This run uses the IHP SG13G2 PDK with a modified .lib file. The gates' delay, capacitance and power values were changed, so the results differ from those of the original IHP SG13G2. The other PDK files (.lef, .gds, wire RC) are unchanged.

[src/rtl/l1_cache_wt_if.sv]
// Core word port and L2/pmem line port of the write-through L1 cache.
//   master : the environment side (core requests out, pmem responses out)
//   slave  : the cache side (core responses out, pmem requests out)
interface l1_cache_wt_if;
  // core side
  logic [15:0]  mem_address;
  logic         mem_read;
  logic         mem_write;
  logic [1:0]   mem_byte_enable;
  logic [15:0]  mem_wdata;
  logic [15:0]  mem_rdata;
  logic         mem_resp;
  // pmem side
  logic [15:0]  pmem_address;
  logic         pmem_read;
  logic         pmem_write;
  logic [15:0]  pmem_wmask;
  logic [127:0] pmem_wdata;
  logic [127:0] pmem_rdata;
  logic         pmem_resp;

  modport master (
    output mem_address, mem_read, mem_write, mem_byte_enable, mem_wdata,
    input  mem_rdata, mem_resp,
    input  pmem_address, pmem_read, pmem_write, pmem_wmask, pmem_wdata,
    output pmem_rdata, pmem_resp
  );

  modport slave (
    input  mem_address, mem_read, mem_write, mem_byte_enable, mem_wdata,
    output mem_rdata, mem_resp,
    output pmem_address, pmem_read, pmem_write, pmem_wmask, pmem_wdata,
    input  pmem_rdata, pmem_resp
  );
endinterface

[src/rtl/l1_cache_wt.sv]
// Direct-mapped, write-through, no-write-allocate L1 cache, 16-byte lines.
// Ports:
//   clk     : clock, rising edge
//   reset_n : asynchronous active-low reset (clears valid bits and state)
//   bus     : l1_cache_wt_if.slave -- core word port and pmem line port
// Read hits answer in the request cycle; misses fill a whole line. Every write
// goes to pmem; the cached line is merged only when resident.
module l1_cache_wt #(
  parameter int unsigned NUM_LINES = 8
) (
  input  logic          clk,
  input  logic          reset_n,
  l1_cache_wt_if.slave  bus
);

  localparam int unsigned IDX_W = $clog2(NUM_LINES);
  localparam int unsigned TAG_W = 12 - IDX_W;

  typedef enum logic [1:0] {IDLE, FILL, WRITE} state_t;

  state_t                 state;
  logic [NUM_LINES-1:0]   valid;
  logic [TAG_W-1:0]       tag_arr  [NUM_LINES];
  logic [127:0]           data_arr [NUM_LINES];

  logic [2:0]             word;
  logic [IDX_W-1:0]       index;
  logic [TAG_W-1:0]       tag;
  logic                   hit;
  logic [127:0]           line_merged;
  logic                   unused_addr_bit;

  // Address decode; bit 0 has no role in a word-wide port.
  assign word            = bus.mem_address[3:1];
  assign index           = bus.mem_address[4 +: IDX_W];
  assign tag             = bus.mem_address[15 -: TAG_W];
  assign unused_addr_bit = bus.mem_address[0];
  assign hit             = valid[index] && (tag_arr[index] == tag);

  // Controller state and valid bits; reset aborts any pmem transaction.
  always_ff @(posedge clk or negedge reset_n) begin
    if (!reset_n) begin
      state <= IDLE;
      valid <= '0;
    end else begin
      unique case (state)
        IDLE: begin
          if (bus.mem_write)              state <= WRITE;
          else if (bus.mem_read && !hit)  state <= FILL;
        end
        FILL: begin
          if (bus.pmem_resp) begin
            valid[index] <= 1'b1;
            state        <= IDLE;
          end
        end
        WRITE: begin
          if (bus.pmem_resp) state <= IDLE;
        end
        default: state <= IDLE;
      endcase
    end
  end

  // Enabled bytes of the write merged into the resident line.
  always_comb begin
    line_merged = data_arr[index];
    for (int b = 0; b < 2; b++) begin
      if (bus.mem_byte_enable[b])
        line_merged[{word, 4'b0000} + 7'(8 * b) +: 8] = bus.mem_wdata[8 * b +: 8];
    end
  end

  // Tag/data arrays are not reset; valid bits alone qualify their contents.
  always_ff @(posedge clk) begin
    if (state == FILL && bus.pmem_resp) begin
      data_arr[index] <= bus.pmem_rdata;
      tag_arr[index]  <= tag;
    end else if (state == WRITE && bus.pmem_resp && hit) begin
      data_arr[index] <= line_merged;
    end
  end

  // Outputs decode straight from state so they collapse with reset.
  assign bus.pmem_read    = (state == FILL);
  assign bus.pmem_write   = (state == WRITE);
  assign bus.pmem_address = {bus.mem_address[15:4], 4'b0000};
  assign bus.pmem_wdata   = {8{bus.mem_wdata}};
  assign bus.pmem_wmask   = 16'(bus.mem_byte_enable) << {word, 1'b0};
  assign bus.mem_resp     = ((state == IDLE) && !bus.mem_write && bus.mem_read && hit)
                          || ((state == WRITE) && bus.pmem_resp);
  assign bus.mem_rdata    = data_arr[index][{word, 4'b0000} +: 16];

endmodule

[src/flat_wrapper.sv]
// flat-port wrapper written by rule: the top's interface ports become plain ports
module l1_cache_wt_flat 
#(
  parameter int unsigned NUM_LINES = 8
)
  (clk, reset_n, bus_mem_address, bus_mem_read, bus_mem_write, bus_mem_byte_enable, bus_mem_wdata, bus_mem_rdata, bus_mem_resp, bus_pmem_address, bus_pmem_read, bus_pmem_write, bus_pmem_wmask, bus_pmem_wdata, bus_pmem_rdata, bus_pmem_resp);
  l1_cache_wt_if bus_i ();
  input  logic clk;
  input  logic reset_n;
  input wire logic [$bits(bus_i.mem_address)-1:0] bus_mem_address;
  input wire logic [$bits(bus_i.mem_read)-1:0] bus_mem_read;
  input wire logic [$bits(bus_i.mem_write)-1:0] bus_mem_write;
  input wire logic [$bits(bus_i.mem_byte_enable)-1:0] bus_mem_byte_enable;
  input wire logic [$bits(bus_i.mem_wdata)-1:0] bus_mem_wdata;
  output wire logic [$bits(bus_i.mem_rdata)-1:0] bus_mem_rdata;
  output wire logic [$bits(bus_i.mem_resp)-1:0] bus_mem_resp;
  output wire logic [$bits(bus_i.pmem_address)-1:0] bus_pmem_address;
  output wire logic [$bits(bus_i.pmem_read)-1:0] bus_pmem_read;
  output wire logic [$bits(bus_i.pmem_write)-1:0] bus_pmem_write;
  output wire logic [$bits(bus_i.pmem_wmask)-1:0] bus_pmem_wmask;
  output wire logic [$bits(bus_i.pmem_wdata)-1:0] bus_pmem_wdata;
  input wire logic [$bits(bus_i.pmem_rdata)-1:0] bus_pmem_rdata;
  input wire logic [$bits(bus_i.pmem_resp)-1:0] bus_pmem_resp;
  assign bus_i.mem_address = bus_mem_address;
  assign bus_i.mem_read = bus_mem_read;
  assign bus_i.mem_write = bus_mem_write;
  assign bus_i.mem_byte_enable = bus_mem_byte_enable;
  assign bus_i.mem_wdata = bus_mem_wdata;
  assign bus_mem_rdata = bus_i.mem_rdata;
  assign bus_mem_resp = bus_i.mem_resp;
  assign bus_pmem_address = bus_i.pmem_address;
  assign bus_pmem_read = bus_i.pmem_read;
  assign bus_pmem_write = bus_i.pmem_write;
  assign bus_pmem_wmask = bus_i.pmem_wmask;
  assign bus_pmem_wdata = bus_i.pmem_wdata;
  assign bus_i.pmem_rdata = bus_pmem_rdata;
  assign bus_i.pmem_resp = bus_pmem_resp;
  l1_cache_wt #(.NUM_LINES(NUM_LINES)) u_core (.clk(clk), .reset_n(reset_n), .bus(bus_i));
endmodule
[config.mk]
export PLATFORM = ihp-sg13g2
export DESIGN_NAME = l1_cache_wt_flat
export DESIGN_NICKNAME = d
export VERILOG_FILES = /design/src/rtl/l1_cache_wt_if.sv /design/src/rtl/l1_cache_wt.sv /design/src/flat_wrapper.sv
export SDC_FILE = /design/constraint.sdc
export NUM_CORES = 1
export LEC_CHECK = 0
export ABC_AREA = 1
export ABC_CLOCK_PERIOD_IN_PS = 3400
export BUFFER_PORTS_ARGS = -buffer_cell sg13g2_buf_2
export CORE_ASPECT_RATIO = 1.1
export CORE_MARGIN = 22
export CORE_UTILIZATION = 46
export CTS_CLUSTER_DIAMETER = 120
export DETAILED_ROUTE_END_ITERATION = 10
export HOLD_SLACK_MARGIN = 0.05
export LIB_FILES = /design/modified/sg13g2_stdcell_typ_1p20V_25C.lib
export SYNTH_ARGS = -nofsm -noshare
export SYNTH_HDL_FRONTEND = slang
export SYNTH_SLANG_ARGS = --single-unit
[constraint.sdc]
create_clock -name clk -period 3.4 [get_ports clk]
set_input_delay 0.68 -clock clk [delete_from_list [all_inputs] [get_ports clk]]
set_output_delay 0.68 -clock clk [all_outputs]
set_load 0.005 [all_outputs]
[ihp-sg13g2_excerpts/config.mk]
# From ihp-sg13g2/config.mk (excerpt)
# A value set with ?= is a default, which the design's own settings replace.
export DONT_USE_CELLS += \
sg13g2_lgcp_1 \
sg13g2_sighold \
sg13g2_slgcp_1 \
sg13g2_dfrbp_2
export MIN_ROUTING_LAYER    ?= Metal2
export MAX_ROUTING_LAYER    ?= Metal5
[ihp-sg13g2_excerpts/tech.lef]
# From ihp-sg13g2/lef/sg13g2_tech.lef (excerpt)
LAYER Metal2
  TYPE ROUTING ;
  DIRECTION VERTICAL ;
  PITCH 0.48 ;
  WIDTH 0.20 ;
END Metal2
LAYER Metal3
  TYPE ROUTING ;
  DIRECTION HORIZONTAL ;
  PITCH 0.42 ;
  WIDTH 0.20 ;
END Metal3
LAYER Metal4
  TYPE ROUTING ;
  DIRECTION VERTICAL ;
  PITCH 0.48 ;
  WIDTH 0.20 ;
END Metal4
LAYER Metal5
  TYPE ROUTING ;
  DIRECTION HORIZONTAL ;
  PITCH 0.42 ;
  WIDTH 0.20 ;
END Metal5
# From ihp-sg13g2/lef/sg13g2_stdcell.lef (excerpt)
SITE CoreSite
  CLASS CORE ;
  SIZE 0.48 BY 3.78 ;
END CoreSite
[ihp-sg13g2_excerpts/setRC.tcl]
# From ihp-sg13g2/setRC.tcl (excerpt)
# kohm/um and pF/um, for estimates until the routed wires are extracted.
set_layer_rc -layer Metal2 -resistance 2.53519E-03 -capacitance 1.69121E-04
set_layer_rc -layer Metal3 -resistance 1.54329E-03 -capacitance 1.82832E-04
set_layer_rc -layer Metal4 -resistance 6.31424E-04 -capacitance 1.66454E-04
set_layer_rc -layer Metal5 -resistance 6.84051E-04 -capacitance 8.57431E-05
set_wire_rc -signal -resistance 2.07259E-03 -capacitance 1.73072E-04
set_wire_rc -clock -resistance 2.48603E-03 -capacitance 1.44812E-04
[ihp-sg13g2_excerpts/modified/cells.lib]
/* modified .lib (not the original values) */
/* Excerpt of the modified library that the flow read. It holds, for a selection of cell families,
   the type with the most total area after synthesis. It also covers part of the worst setup path
   after layout. Delay tables are given for some arcs of that path, cut to the rows and columns near
   its slews and loads. Where several tables fit an arc's edges, the slowest sets its delay; tables
   that set no delay on this path are left out. The other tables are samples, cut to their first
   index points. Everything else is left out. */
/* /design/modified/sg13g2_stdcell_typ_1p20V_25C.lib (modified) */
library (sg13g2_stdcell_typ_1p20V_25C) {
  delay_model : table_lookup;
  capacitive_load_unit (1,pf);
  leakage_power_unit : "1pW";
  time_unit : "1ns";
  voltage_unit : "1V";
  input_threshold_pct_fall : 50;
  input_threshold_pct_rise : 50;
  nom_voltage : 1.2;
  output_threshold_pct_fall : 50;
  output_threshold_pct_rise : 50;
  slew_lower_threshold_pct_fall : 20;
  slew_lower_threshold_pct_rise : 20;
  slew_upper_threshold_pct_fall : 80;
  slew_upper_threshold_pct_rise : 80;
  power_lut_template (POWER_7x7ds1) {
    variable_1 : input_transition_time;
    variable_2 : total_output_net_capacitance;
  }
  lu_table_template (TIMING_DELAY_7x7ds1) {
    variable_1 : input_net_transition;
    variable_2 : total_output_net_capacitance;
  }
  power_lut_template (passive_POWER_7x1ds1) {
    variable_1 : input_transition_time;
  }
  cell (sg13g2_a22oi_1) {
    area : 10.8486;
    cell_leakage_power : 116.647;
    pin (Y) {
      direction : "output";
      function : "!((A1*A2)+(B1*B2))";
      timing () {
        related_pin : "B2";
        timing_sense : negative_unate;
        timing_type : combinational;
        when : "(A1 * !A2)";
        cell_fall (TIMING_DELAY_7x7ds1) {
          index_1 ("0.174, 0.3294, 0.6408");
          index_2 ("0.001, 0.0234");
          values ( \
            "0.0667609, 0.185874", \
            "0.0842236, 0.236748", \
            "0.10863, 0.312227" \
          );
        }
      }
    }
    pin (A1) {
      direction : "input";
      capacitance : 0.00297947;
    }
    pin (A2) {
      direction : "input";
      capacitance : 0.00297186;
    }
    pin (B1) {
      direction : "input";
      capacitance : 0.00291636;
    }
    pin (B2) {
      direction : "input";
      capacitance : 0.00289477;
    }
  }
  cell (sg13g2_and4_1) {
    area : 14.5152;
    cell_leakage_power : 233.94;
    pin (X) {
      direction : "output";
      function : "(A*B*C*D)";
      timing () {
        related_pin : "A";
        timing_sense : positive_unate;
        timing_type : combinational;
        cell_rise (TIMING_DELAY_7x7ds1) {
          index_1 ("0.0186, 0.0966, 0.174");
          index_2 ("0.001, 0.0234");
          values ( \
            "0.0864751, 0.149454", \
            "0.109334, 0.172834", \
            "0.128003, 0.1922" \
          );
        }
      }
    }
    pin (A) {
      direction : "input";
      capacitance : 0.00220389;
    }
    pin (B) {
      direction : "input";
      capacitance : 0.00232108;
    }
    pin (C) {
      direction : "input";
      capacitance : 0.00231681;
    }
    pin (D) {
      direction : "input";
      capacitance : 0.00232421;
    }
  }
  cell (sg13g2_buf_16) {
    area : 45.36;
    cell_leakage_power : 1205.29;
    pin (X) {
      direction : "output";
      function : "A";
      internal_power () {
        related_pin : "A";
        rise_power (POWER_7x7ds1) {
          index_1 ("0.0186, 0.0966");
          index_2 ("0.001, 0.3744");
          values ( \
            "0.0996166, 0.110857", \
            "0.0980502, 0.105852" \
          );
        }
      }
    }
    pin (A) {
      direction : "input";
      capacitance : 0.0148334;
    }
  }
  cell (sg13g2_buf_2) {
    area : 9.072;
    pin (X) {
      direction : "output";
      function : "A";
      timing () {
        related_pin : "A";
        timing_sense : positive_unate;
        timing_type : combinational;
        cell_fall (TIMING_DELAY_7x7ds1) {
          index_1 ("0.0186, 0.0966, 0.174");
          index_2 ("0.001, 0.0468, 0.078, 0.1296");
          values ( \
            "0.0494486, 0.0992801, 0.127742, 0.1743", \
            "0.0788362, 0.129721, 0.158251, 0.204781", \
            "0.0981574, 0.150585, 0.179239, 0.225761" \
          );
        }
      }
    }
    pin (A) {
      direction : "input";
      capacitance : 0.00227876;
    }
  }
  cell (sg13g2_dfrbpq_1) {
    area : 48.9888;
    cell_leakage_power : 469.675;
    pin (Q) {
      direction : "output";
      function : "IQ";
      timing () {
        related_pin : "CLK";
        timing_sense : non_unate;
        timing_type : rising_edge;
        cell_rise (TIMING_DELAY_7x7ds1) {
          index_1 ("0.0186, 0.0966, 0.174");
          index_2 ("0.001, 0.0234, 0.039");
          values ( \
            "0.190701, 0.270298, 0.323144", \
            "0.236537, 0.316836, 0.369823", \
            "0.267853, 0.348005, 0.400979" \
          );
        }
      }
    }
    pin (CLK) {
      direction : "input";
      capacitance : 0.00274198;
      internal_power () {
        rise_power (passive_POWER_7x1ds1) {
          index_1 ("0.0186, 0.0966, 0.174");
          values ( \
            "0.0195528, 0.0188691, 0.0189158" \
          );
        }
      }
    }
    pin (D) {
      direction : "input";
      capacitance : 0.00140542;
    }
    pin (RESET_B) {
      direction : "input";
      capacitance : 0.00503579;
    }
    ff (IQ,IQN) {
      clear : "RESET_B'";
      clocked_on : "CLK";
      next_state : "D";
    }
  }
  cell (sg13g2_inv_1) {
    area : 5.4432;
    cell_leakage_power : 49.7725;
    pin (Y) {
      direction : "output";
      function : "!(A)";
    }
    pin (A) {
      direction : "input";
      capacitance : 0.00260938;
    }
  }
  cell (sg13g2_inv_2) {
    area : 7.2576;
    pin (Y) {
      direction : "output";
      function : "!(A)";
      timing () {
        related_pin : "A";
        timing_sense : negative_unate;
        timing_type : combinational;
        cell_fall (TIMING_DELAY_7x7ds1) {
          index_1 ("0.0186, 0.0966");
          index_2 ("0.001, 0.0468");
          values ( \
            "0.0195522, 0.0809836", \
            "0.0386665, 0.132491" \
          );
        }
      }
    }
    pin (A) {
      direction : "input";
      capacitance : 0.00516414;
    }
  }
  cell (sg13g2_nand2_1) {
    area : 7.2576;
    cell_leakage_power : 108.869;
    pin (Y) {
      direction : "output";
      function : "!(A*B)";
    }
    pin (A) {
      direction : "input";
      capacitance : 0.00230874;
    }
    pin (B) {
      direction : "input";
      capacitance : 0.0023825;
    }
  }
  cell (sg13g2_nand4_1) {
    area : 10.8864;
    pin (Y) {
      direction : "output";
      function : "!(A*B*C*D)";
      timing () {
        related_pin : "A";
        timing_sense : negative_unate;
        timing_type : combinational;
        cell_fall (TIMING_DELAY_7x7ds1) {
          index_1 ("0.0186, 0.0966, 0.174");
          index_2 ("0.0234, 0.039, 0.0648");
          values ( \
            "0.262193, 0.398174, 0.622691", \
            "0.299146, 0.435636, 0.660696", \
            "0.336047, 0.473396, 0.698546" \
          );
        }
      }
    }
    pin (A) {
      direction : "input";
      capacitance : 0.00229682;
    }
    pin (B) {
      direction : "input";
      capacitance : 0.00240827;
    }
    pin (C) {
      direction : "input";
      capacitance : 0.00242326;
    }
    pin (D) {
      direction : "input";
      capacitance : 0.00239947;
    }
  }
  cell (sg13g2_nor2_1) {
    area : 7.2576;
    cell_leakage_power : 107.801;
    pin (Y) {
      direction : "output";
      function : "!(A+B)";
      internal_power () {
        related_pin : "B";
        rise_power (POWER_7x7ds1) {
          index_1 ("0.0186, 0.0966, 0.174");
          index_2 ("0.001, 0.0234");
          values ( \
            "0.00322055, 0.00382292", \
            "0.00310027, 0.00345773", \
            "0.00332244, 0.00342583" \
          );
        }
      }
    }
    pin (A) {
      direction : "input";
      capacitance : 0.00294946;
    }
    pin (B) {
      direction : "input";
      capacitance : 0.00283149;
    }
  }
  cell (sg13g2_nor2_2) {
    area : 10.8864;
    pin (Y) {
      direction : "output";
      function : "!(A+B)";
      timing () {
        related_pin : "A";
        timing_sense : negative_unate;
        timing_type : combinational;
        cell_fall (TIMING_DELAY_7x7ds1) {
          index_1 ("0.0186, 0.0966");
          index_2 ("0.001, 0.0234");
          values ( \
            "0.0193887, 0.0416699", \
            "0.0400897, 0.0754121" \
          );
        }
      }
    }
    pin (A) {
      direction : "input";
      capacitance : 0.00562922;
    }
    pin (B) {
      direction : "input";
      capacitance : 0.00543619;
    }
  }
  cell (sg13g2_o21ai_1) {
    area : 9.072;
    cell_leakage_power : 172.23;
    pin (Y) {
      direction : "output";
      function : "!((A1+A2)*B1)";
      timing () {
        related_pin : "A1";
        timing_sense : negative_unate;
        timing_type : combinational;
        cell_rise (TIMING_DELAY_7x7ds1) {
          index_1 ("0.0186, 0.0966, 0.174");
          index_2 ("0.001, 0.0234, 0.039");
          values ( \
            "0.0748625, 0.250462, 0.370702", \
            "0.10679, 0.286756, 0.407313", \
            "0.12755, 0.317817, 0.438815" \
          );
        }
      }
    }
    pin (A1) {
      direction : "input";
      capacitance : 0.00397843;
    }
    pin (A2) {
      direction : "input";
      capacitance : 0.00394191;
    }
    pin (B1) {
      direction : "input";
      capacitance : 0.00378736;
    }
  }
  cell (sg13g2_or2_1) {
    area : 9.072;
    cell_leakage_power : 108.001;
    pin (X) {
      direction : "output";
      function : "(A+B)";
      timing () {
        related_pin : "A";
        timing_sense : positive_unate;
        timing_type : combinational;
        cell_rise (TIMING_DELAY_7x7ds1) {
          index_1 ("0.0186, 0.0966");
          index_2 ("0.001, 0.0234");
          values ( \
            "0.0501664, 0.108883", \
            "0.0832421, 0.142425" \
          );
        }
      }
    }
    pin (A) {
      direction : "input";
      capacitance : 0.00204906;
    }
    pin (B) {
      direction : "input";
      capacitance : 0.00190661;
    }
  }
  cell (sg13g2_tiehi) {
    area : 7.2576;
    cell_leakage_power : 83.0345;
    pin (L_HI) {
      direction : "output";
      function : "1";
    }
  }
  cell (sg13g2_xnor2_1) {
    area : 14.5152;
    cell_leakage_power : 253.197;
    pin (Y) {
      direction : "output";
      function : "!(A^B)";
      timing () {
        related_pin : "A";
        timing_sense : non_unate;
        timing_type : combinational;
        cell_rise (TIMING_DELAY_7x7ds1) {
          index_1 ("0.0186, 0.0966");
          index_2 ("0.001, 0.0234, 0.039");
          values ( \
            "0.0478686, 0.164045, 0.243185", \
            "0.0721053, 0.192353, 0.271814" \
          );
        }
      }
    }
    pin (A) {
      direction : "input";
      capacitance : 0.00584666;
    }
    pin (B) {
      direction : "input";
      capacitance : 0.00529184;
    }
  }
}
Results with the modified .lib:
Word-level counts from Yosys, hierarchy flattened
Memories as Yosys holds them, arrays and structs flattened.
Cells that the tools add are included.
Operators by class
  $add $sub $neg: 3
  $lt $le $gt $ge: 2
  equality and inequality tests: 5
  shifts and indexed selects: 6
  muxes and demuxes: 18
  bitwise operators: 2
  reductions and logical operators: 16
Operator list (count)
  $mux W128: 3
  $bwmux W128: 2
  $shift A8 B9 Y128 const A: 2
  $shiftx A8 B9 Y128: 2
  $shiftx A128 B8 Y16: 1
  $neg A7 Y9: 2
  $shl A2 B4 Y16: 1
  $eq A9 B9 Y1: 1
  $logic_and A1 B1 Y1: 9
  $or A8 B8 Y8: 1
  $add A7 B4 Y7 const B: 1
  $mux W1: 7
  $mux W2: 3
  $lt A3 B4 Y1 const B: 1
  $pmux W2 S2: 1
  $reduce_and A2 Y1: 2
  $bmux W1 S3: 1
  $demux W1 S3: 1
  $ge A3 B1 Y1 const B: 1
  $ne A3 B2 Y1 const B: 1
  $eq A2 B1 Y1 const B: 1
  $eq A2 B2 Y1 const B: 1
  $logic_not A1 Y1: 2
  $logic_not A2 Y1: 1
  other kinds (4): 4
Storage, ports and cells
  register bits after elaboration: 10
  memory bits (writable): 1096
  bits of input ports: 167
  output and inout port bits: 179
  logic and storage cells: 56
  memories: 2
Memories
  u_core.data_arr: words 8, bits a word 128, read ports 1, clocked after Yosys merged registers in 0, wr ports 1, RTL line l1_cache_wt.sv:24  | logic [127:0] data_arr [NUM_LINES];
  u_core.tag_arr: words 8, bits a word 9, read ports 1, clocked after Yosys merged registers in 0, wr ports 1, RTL line l1_cache_wt.sv:23  | logic [TAG_W-1:0] tag_arr [NUM_LINES];

Logic depth before layout (Yosys ltp)
  depth in word-level cells: 8
  gate-level depth with buffers: 25
  gate-level depth less buffers: 18

Worst setup path before layout
No wires, ideal clock.
  path kind: input-to-output
  start point: in bus_mem_address[5]
  end point: out bus_mem_resp
  data arrival time: 1.627 ns
  data required time: 2.720 ns
  slack: 1.093 ns
  stages: 16
  cell sequence: buf_16 > inv_8 > nand2_2 > buf_8 > nor2_2 > buf_8 > a21oi_1 > nand2_2 > nor2_1 > xnor2_1 > nand3_1 > nor2b_1 > nand2_2 > buf_8 > buf_8 > o21ai_1
On the way
  cells in the longest elaborated chain, start to end: 5
  elaborated cells between the ends (all ways): 7
Ends and longest elaborated chain
  start, declared: RTL line flat_wrapper.sv:10  | input wire logic [$bits(bus_i.mem_address)-1:0] bus_mem_address;
  $mem_v2 Z8 W9 or $bmux W1 S3 (tied branches)
  $eq A9 B9 Y1 or $mux W1 (tied branches): RTL line l1_cache_wt.sv:38  | assign hit = valid[index] && (tag_arr[index] == tag);
  $logic_and A1 B1 Y1 (*): RTL line l1_cache_wt.sv:38
  $logic_and A1 B1 Y1 (*): RTL line l1_cache_wt.sv:90  | assign bus.mem_resp = ((state == IDLE) && !bus.mem_write && bus.mem_read && hit)
  $logic_or A1 B1 Y1 (*): RTL line l1_cache_wt.sv:91  | || ((state == WRITE) && bus.pmem_resp);
  end, declared: RTL line flat_wrapper.sv:16  | output wire logic [$bits(bus_i.mem_resp)-1:0] bus_mem_resp;
Mark *: on every way between the ends. The rest lies on a longest branch, timed or not. The select of a mux whose other input is x is not followed.

Final worst setup path
  start point: in bus_mem_address[5]
  end point: out bus_mem_rdata[3]
On the way
  cells in the longest elaborated chain, start to end: 2
Ends and longest elaborated chain
  $mem_v2 Z8 W128
  $shiftx A128 B8 Y16: RTL line l1_cache_wt.sv:92  | assign bus.mem_rdata = data_arr[index][{word, 4'b0000} +: 16];
  end, declared: RTL line flat_wrapper.sv:15  | output wire logic [$bits(bus_i.mem_rdata)-1:0] bus_mem_rdata;
Every way passes these cells.

Use of the excerpt's cells after synthesis
Instances and area
  dfrbpq_1: count 1106, area of all instances 54181.6 µm²
  nor2_1: count 2571, area of all instances 18659.3 µm²
  nor2_2: count 1101, area of all instances 11985.9 µm²
  buf_16: count 144, area of all instances 6531.8 µm²
  a22oi_1: count 530, area of all instances 5749.8 µm²
  inv_1: count 206, area of all instances 1121.3 µm²
  nand2_1: count 123, area of all instances 892.7 µm²
  buf_2: count 96, area of all instances 870.9 µm²
  nand4_1: count 75, area of all instances 816.5 µm²
  and4_1: count 47, area of all instances 682.2 µm²
  o21ai_1: count 51, area of all instances 462.7 µm²
  xnor2_1: count 7, area of all instances 101.6 µm²
  or2_1: count 6, area of all instances 54.4 µm²
  inv_2: count 3, area of all instances 21.8 µm²
  tiehi: count 1, area of all instances 7.3 µm²
  types not in the excerpt (18): count 1022, area of all instances 13490.1 µm²
  total: count 7089, area of all instances 115629.8 µm²

Cell delays on the worst setup path of the routed design
Extracted parasitics: loads include the wires, and delays are computed at the effective capacitance, not at the whole load.
Launch
  path kind: input-to-output
  arrival at the input port: 0.6800 ns
Arcs
  buf_2: timing arc A -> X, edges rise -> rise, input wire delay 0.0000 ns, input slew 0.0001 ns, load capacitance 0.0569 pF, arc delay 0.1047 ns
  buf_1: timing arc A -> X, edges rise -> rise, input wire delay 0.0027 ns, input slew 0.0992 ns, load capacitance 0.0202 pF, arc delay 0.1136 ns
  nor2_2: timing arc A -> Y, edges rise -> fall, input wire delay 0.0002 ns, input slew 0.0732 ns, load capacitance 0.0141 pF, arc delay 0.0521 ns
  nand2_2: timing arc A -> Y, edges fall -> rise, input wire delay 0.0002 ns, input slew 0.0343 ns, load capacitance 0.0156 pF, arc delay 0.0520 ns
  inv_2: timing arc A -> Y, edges rise -> fall, input wire delay 0.0002 ns, input slew 0.0512 ns, load capacitance 0.0273 pF, arc delay 0.0698 ns
  buf_2: timing arc A -> X, edges fall -> fall, input wire delay 0.0011 ns, input slew 0.0602 ns, load capacitance 0.0924 pF, arc delay 0.1520 ns
  buf_1: timing arc A -> X, edges fall -> fall, input wire delay 0.0095 ns, input slew 0.1228 ns, load capacitance 0.0313 pF, arc delay 0.1350 ns
  a22oi_1: timing arc B2 -> Y, edges fall -> rise, input wire delay 0.0004 ns, input slew 0.0835 ns, load capacitance 0.0039 pF, arc delay 0.0811 ns
  nand4_1: timing arc A -> Y, edges rise -> fall, input wire delay 0.0000 ns, input slew 0.0684 ns, load capacitance 0.0574 pF, arc delay 0.5805 ns
  a221oi_1: timing arc B2 -> Y, edges fall -> rise, input wire delay 0.0039 ns, input slew 0.7070 ns, load capacitance 0.0046 pF, arc delay 0.2572 ns
  a22oi_1: timing arc B2 -> Y, edges rise -> fall, input wire delay 0.0000 ns, input slew 0.1846 ns, load capacitance 0.0072 pF, arc delay 0.1013 ns
  buf_1: timing arc A -> X, edges fall -> fall, input wire delay 0.0001 ns, input slew 0.0849 ns, load capacitance 0.0446 pF, arc delay 0.1481 ns
  buf_2: timing arc A -> X, edges fall -> fall, input wire delay 0.0025 ns, input slew 0.1161 ns, load capacitance 0.0097 pF, arc delay 0.0934 ns
End of the path
  data arrival time: 2.6418 ns
  data required time: 2.7200 ns
  slack: 0.0782 ns

Results with the modified .lib:
==> impl_metrics.json <==
{
  "cap_violations": 0,
  "grt_pass1_vias": 51900,
  "crit_type": "input port to primary output",
  "vias": 52200,
  "rr_worst_depth": 11,
  "max_slew_margin_pct": 71.8,
  "finalCritPeriodShare_pct": 97.7,
  "hpwl_um": 242000,
  "hp-class": "flip-flop to flip-flop",
  "wl_um": 306000,
  "avgRoutedWirePerCell_um": 34.7,
  "path_cells": "buf_2 -> buf_1 -> nor2_2 -> nand2_2 -> inv_2 -> buf_2 -> buf_1 -> a22oi_1 -> nand4_1 -> a221oi_1 -> a22oi_1 -> buf_1 -> buf_2",
  "antennaDiodeCount": 0,
  "wl_metal2_um": 142000,
  "setup_viol": 0,
  "endpoint": "bus_mem_rdata[3]",
  "vias_per_cell": 5.92,
  "p_comb_share_pct": 12.8,
  "grt_max_degree": 17,
  "dr_wl_metal4_um": 16600,
  "pre_cts_slack_ps": 33.3,
  "power_density_nw_per_um2": 578,
  "cts_sinks": 1106,
  "final_util_pct": 50.9,
  "p_int_mw": 62.6,
  "final_hold_viol_count": 0,
  "final_antenna_net_count": 0,
  "r2r-end": "u_core.data_arr[5][60]",
  "fin_nets": 8976,
  "layout-drive-gt1-share_pct": 22.6,
  "hold_buffers": 0,
  "syn_area_um2": 116000,
  "drc_errors": 0,
  "antenna_found_initial": 1,
  "syn_to_final_growth_pct": 9.73,
  "layout_setup_ws_ps": 78.2,
  "place_congestion": 0.585,
  "p_leak_nw": 11300,
  "top_level_ports": 346,
  "crit_cells": 13,
  "min_period_ps": 3320,
  "die_w_um": 522,
  "crit_path_start": "bus_mem_address[5]",
  "cp_num_buf_inv": 7,
  "cpPeakStageDelay_ps": 580,
  "ys_ff_latch": 1106,
  "dr_wl_metal3_um": 146000,
  "worst-path-max-fanout": 8,
  "coreArea_um2": 249000,
  "rows": 138,
  "dieArea_um2": 298000,
  "worst_slew_pin_slew_ps": 707,
  "arrival_ps": 2640,
  "die_y_um": 570,
  "synthDistinctLibCells": 33,
  "grt_first_pass_wirelength_um": 431000,
  "p_clk_share_pct": 21.4,
  "drv_slew": 0,
  "clk_latency_ps": 330,
  "htreeDepth": 5,
  "grt_overflow": 0,
  "outcome": "finished with violations",
  "start_util_pct": 46.4,
  "fill_cells": 14400,
  "yosys_warnings": 1,
  "clock.fmax_ghz": 0.301,
  "switching_share_pct": 14.6,
  "avgSynthCellArea_um2": 16.3,
  "ff2ff_setup_slack_ps": 1110,
  "portBuffers": 340,
  "cts_buffer_depth": 4,
  "switchingPower_mw": 10.7,
  "synthCells": 7089,
  "drv_fanout": 1,
  "drt_iter0_drc": 3766,
  "cts_made_buffers": 188,
  "vdd_drop_max_mv": 11.6,
  "worstSetupStartpointType": "input port",
  "tns_ps": 0,
  "clockRootBuffer": "buf_16",
  "cpMaxStageDelayCell": "nand4_1",
  "r2r_start": "u_core.state[1]",
  "critPathTopFamily": "buffers and inverters",
  "fin_hold_ws_ps": 324,
  "grtUsageTotal_pct": 12.9,
  "clk_pin_slew_worst_paths_ps": 20,
  "firstDrtPassIters": 5,
  "fin_worst_skew_ps": 16.2,
  "p_seq_share_pct": 65.8,
  "worstPathRequired_ps": 2720,
  "taps": 0,
  "synth_seq_area_share_pct": 46.9,
  "end_kind": "primary output",
  "failed_checks": "max-fanout violations",
  "cts_tree": "built"
}
## tightest hold or removal path, cell delays in order, from the launching register on
cell	delay (ps)
dfrbpq_1	200
nor2_1	50
a21oi_1	30
## registers in the layout, summed over array words and instances, names as in the netlist
name             count
u_core.data_arr   1024
u_core.state         2
u_core.tag_arr      72
u_core.valid         8
## layout make-up
cell class                      instances  area, um^2  area share, %
Clock inverter                          2        18.1         0.0143
Inverter                              221        1300           1.03
Timing Repair Buffer                 1200        9710           7.65
Sequential cell                      1106       54200           42.7
Multi-Input combinational cell       4992       44700           35.2
Tie cell                             1100        7980           6.29
Clock buffer                          199        9030           7.11
## per-stage QoR
step           cell area [um^2]  cells  total power [mW]
2_1_floorplan            124000   8187              55.0
3_3_place_gp             118000   8616              57.2
3_5_place_dp             118000   8616              57.5
4_1_cts                  127000   8817              73.1
5_1_grt                  127000   8820              75.0
6_report                 127000   8820              73.4
## cell families (layout without fill, tap and decap cells)
group	Yosys count	after routing	share of synthesized area, %
and+or+nand+nor	4243	4243	31.8
DFF	1106	1106	46.9
buffers and inverters	989	1622	14.5
AOI/OAI and AO/OA	742	742	6.74
xor gates and xnor gates	7	7	0.0879
other	2	1100	0.0126
## synthesized netlist by cell type (all sizes together)
library cell  count  area [um^2]
nor2b            87          855
and2             15          136
a221oi           20          290
nor2           3672        30600
and4             47          682
nand3             9         81.6
tiehi             1         7.26
o21ai            51          463
nor3            163         2100
xnor2             7          102
inv             221         1300
a21o              3         38.1
buf             768        15500
a21oi           138         1250
or2               6         54.4
a22oi           530         5750
tielo             1         7.26
nor4             17          185
nand2b            3         27.2
nand4            75          816
nand2           149         1180
dfrbpq         1106        54200
## cell usage in the layout (no fill, tap or decap), types with 47 or more instances in the layout
| cell | instances |
|---|---|
| nand2_1 | 123 |
| and4_1 | 47 |
| nor3_1 | 78 |
| buf_16 | 199 |
| nor2_1 | 2571 |
| nor2_2 | 1101 |
| buf_1 | 654 |
| a22oi_1 | 530 |
| o21ai_1 | 51 |
| a21oi_1 | 138 |
| nor2b_1 | 69 |
| nor3_2 | 85 |
| nand4_1 | 75 |
| tiehi | 1096 |
| inv_1 | 206 |
| buf_2 | 545 |
| dfrbpq_1 | 1106 |
## routing by layer
metal	vias up	GRT usage [%]	part of all wire (%)
Metal2	24300	29.0	46
Metal3	2037	22.4	48
Metal5	-	0.238	0.73
Metal4	99	0.513	5.4
Metal1	25700	-	-
## power groups by stage
| stage | clock [mW] | sequential, mW | combinational [mW] |
|---|---|---|---|
| global route | 16.1 | 48.7 | 10.2 |
| global placement | 0 | 48.3 | 8.90 |
| detailed placement | 0 | 48.4 | 9.14 |
| finish | 15.7 | 48.3 | 9.36 |
| floorplan | 0 | 47.6 | 7.41 |
| CTS | 15.7 | 48.2 | 9.21 |
## how the worst min path moves through the flow
| stage | startpoint | end | cells past startpoint |
|---|---|---|---|
| 2_1_floorplan | u_core.tag_arr[0][3] | u_core.tag_arr[0][3] | 2 |
| 3_3_place_gp | u_core.tag_arr[7][5] | u_core.tag_arr[7][5] | 2 |
| 3_5_place_dp | u_core.tag_arr[3][5] | u_core.tag_arr[3][5] | 2 |
| 4_1_cts | u_core.tag_arr[3][5] | u_core.tag_arr[3][5] | 2 |
| 5_1_grt | u_core.data_arr[7][100] | u_core.data_arr[7][100] | 2 |
| 6_report | u_core.tag_arr[7][4] | u_core.tag_arr[7][4] | 2 |
## repair_timing
action                                  CTS  global route
setup buffers                             0             3
resized for setup                         0             4
endpoints found under the setup margin    0             7
Note: power is estimated with default switching activity, not from simulation.
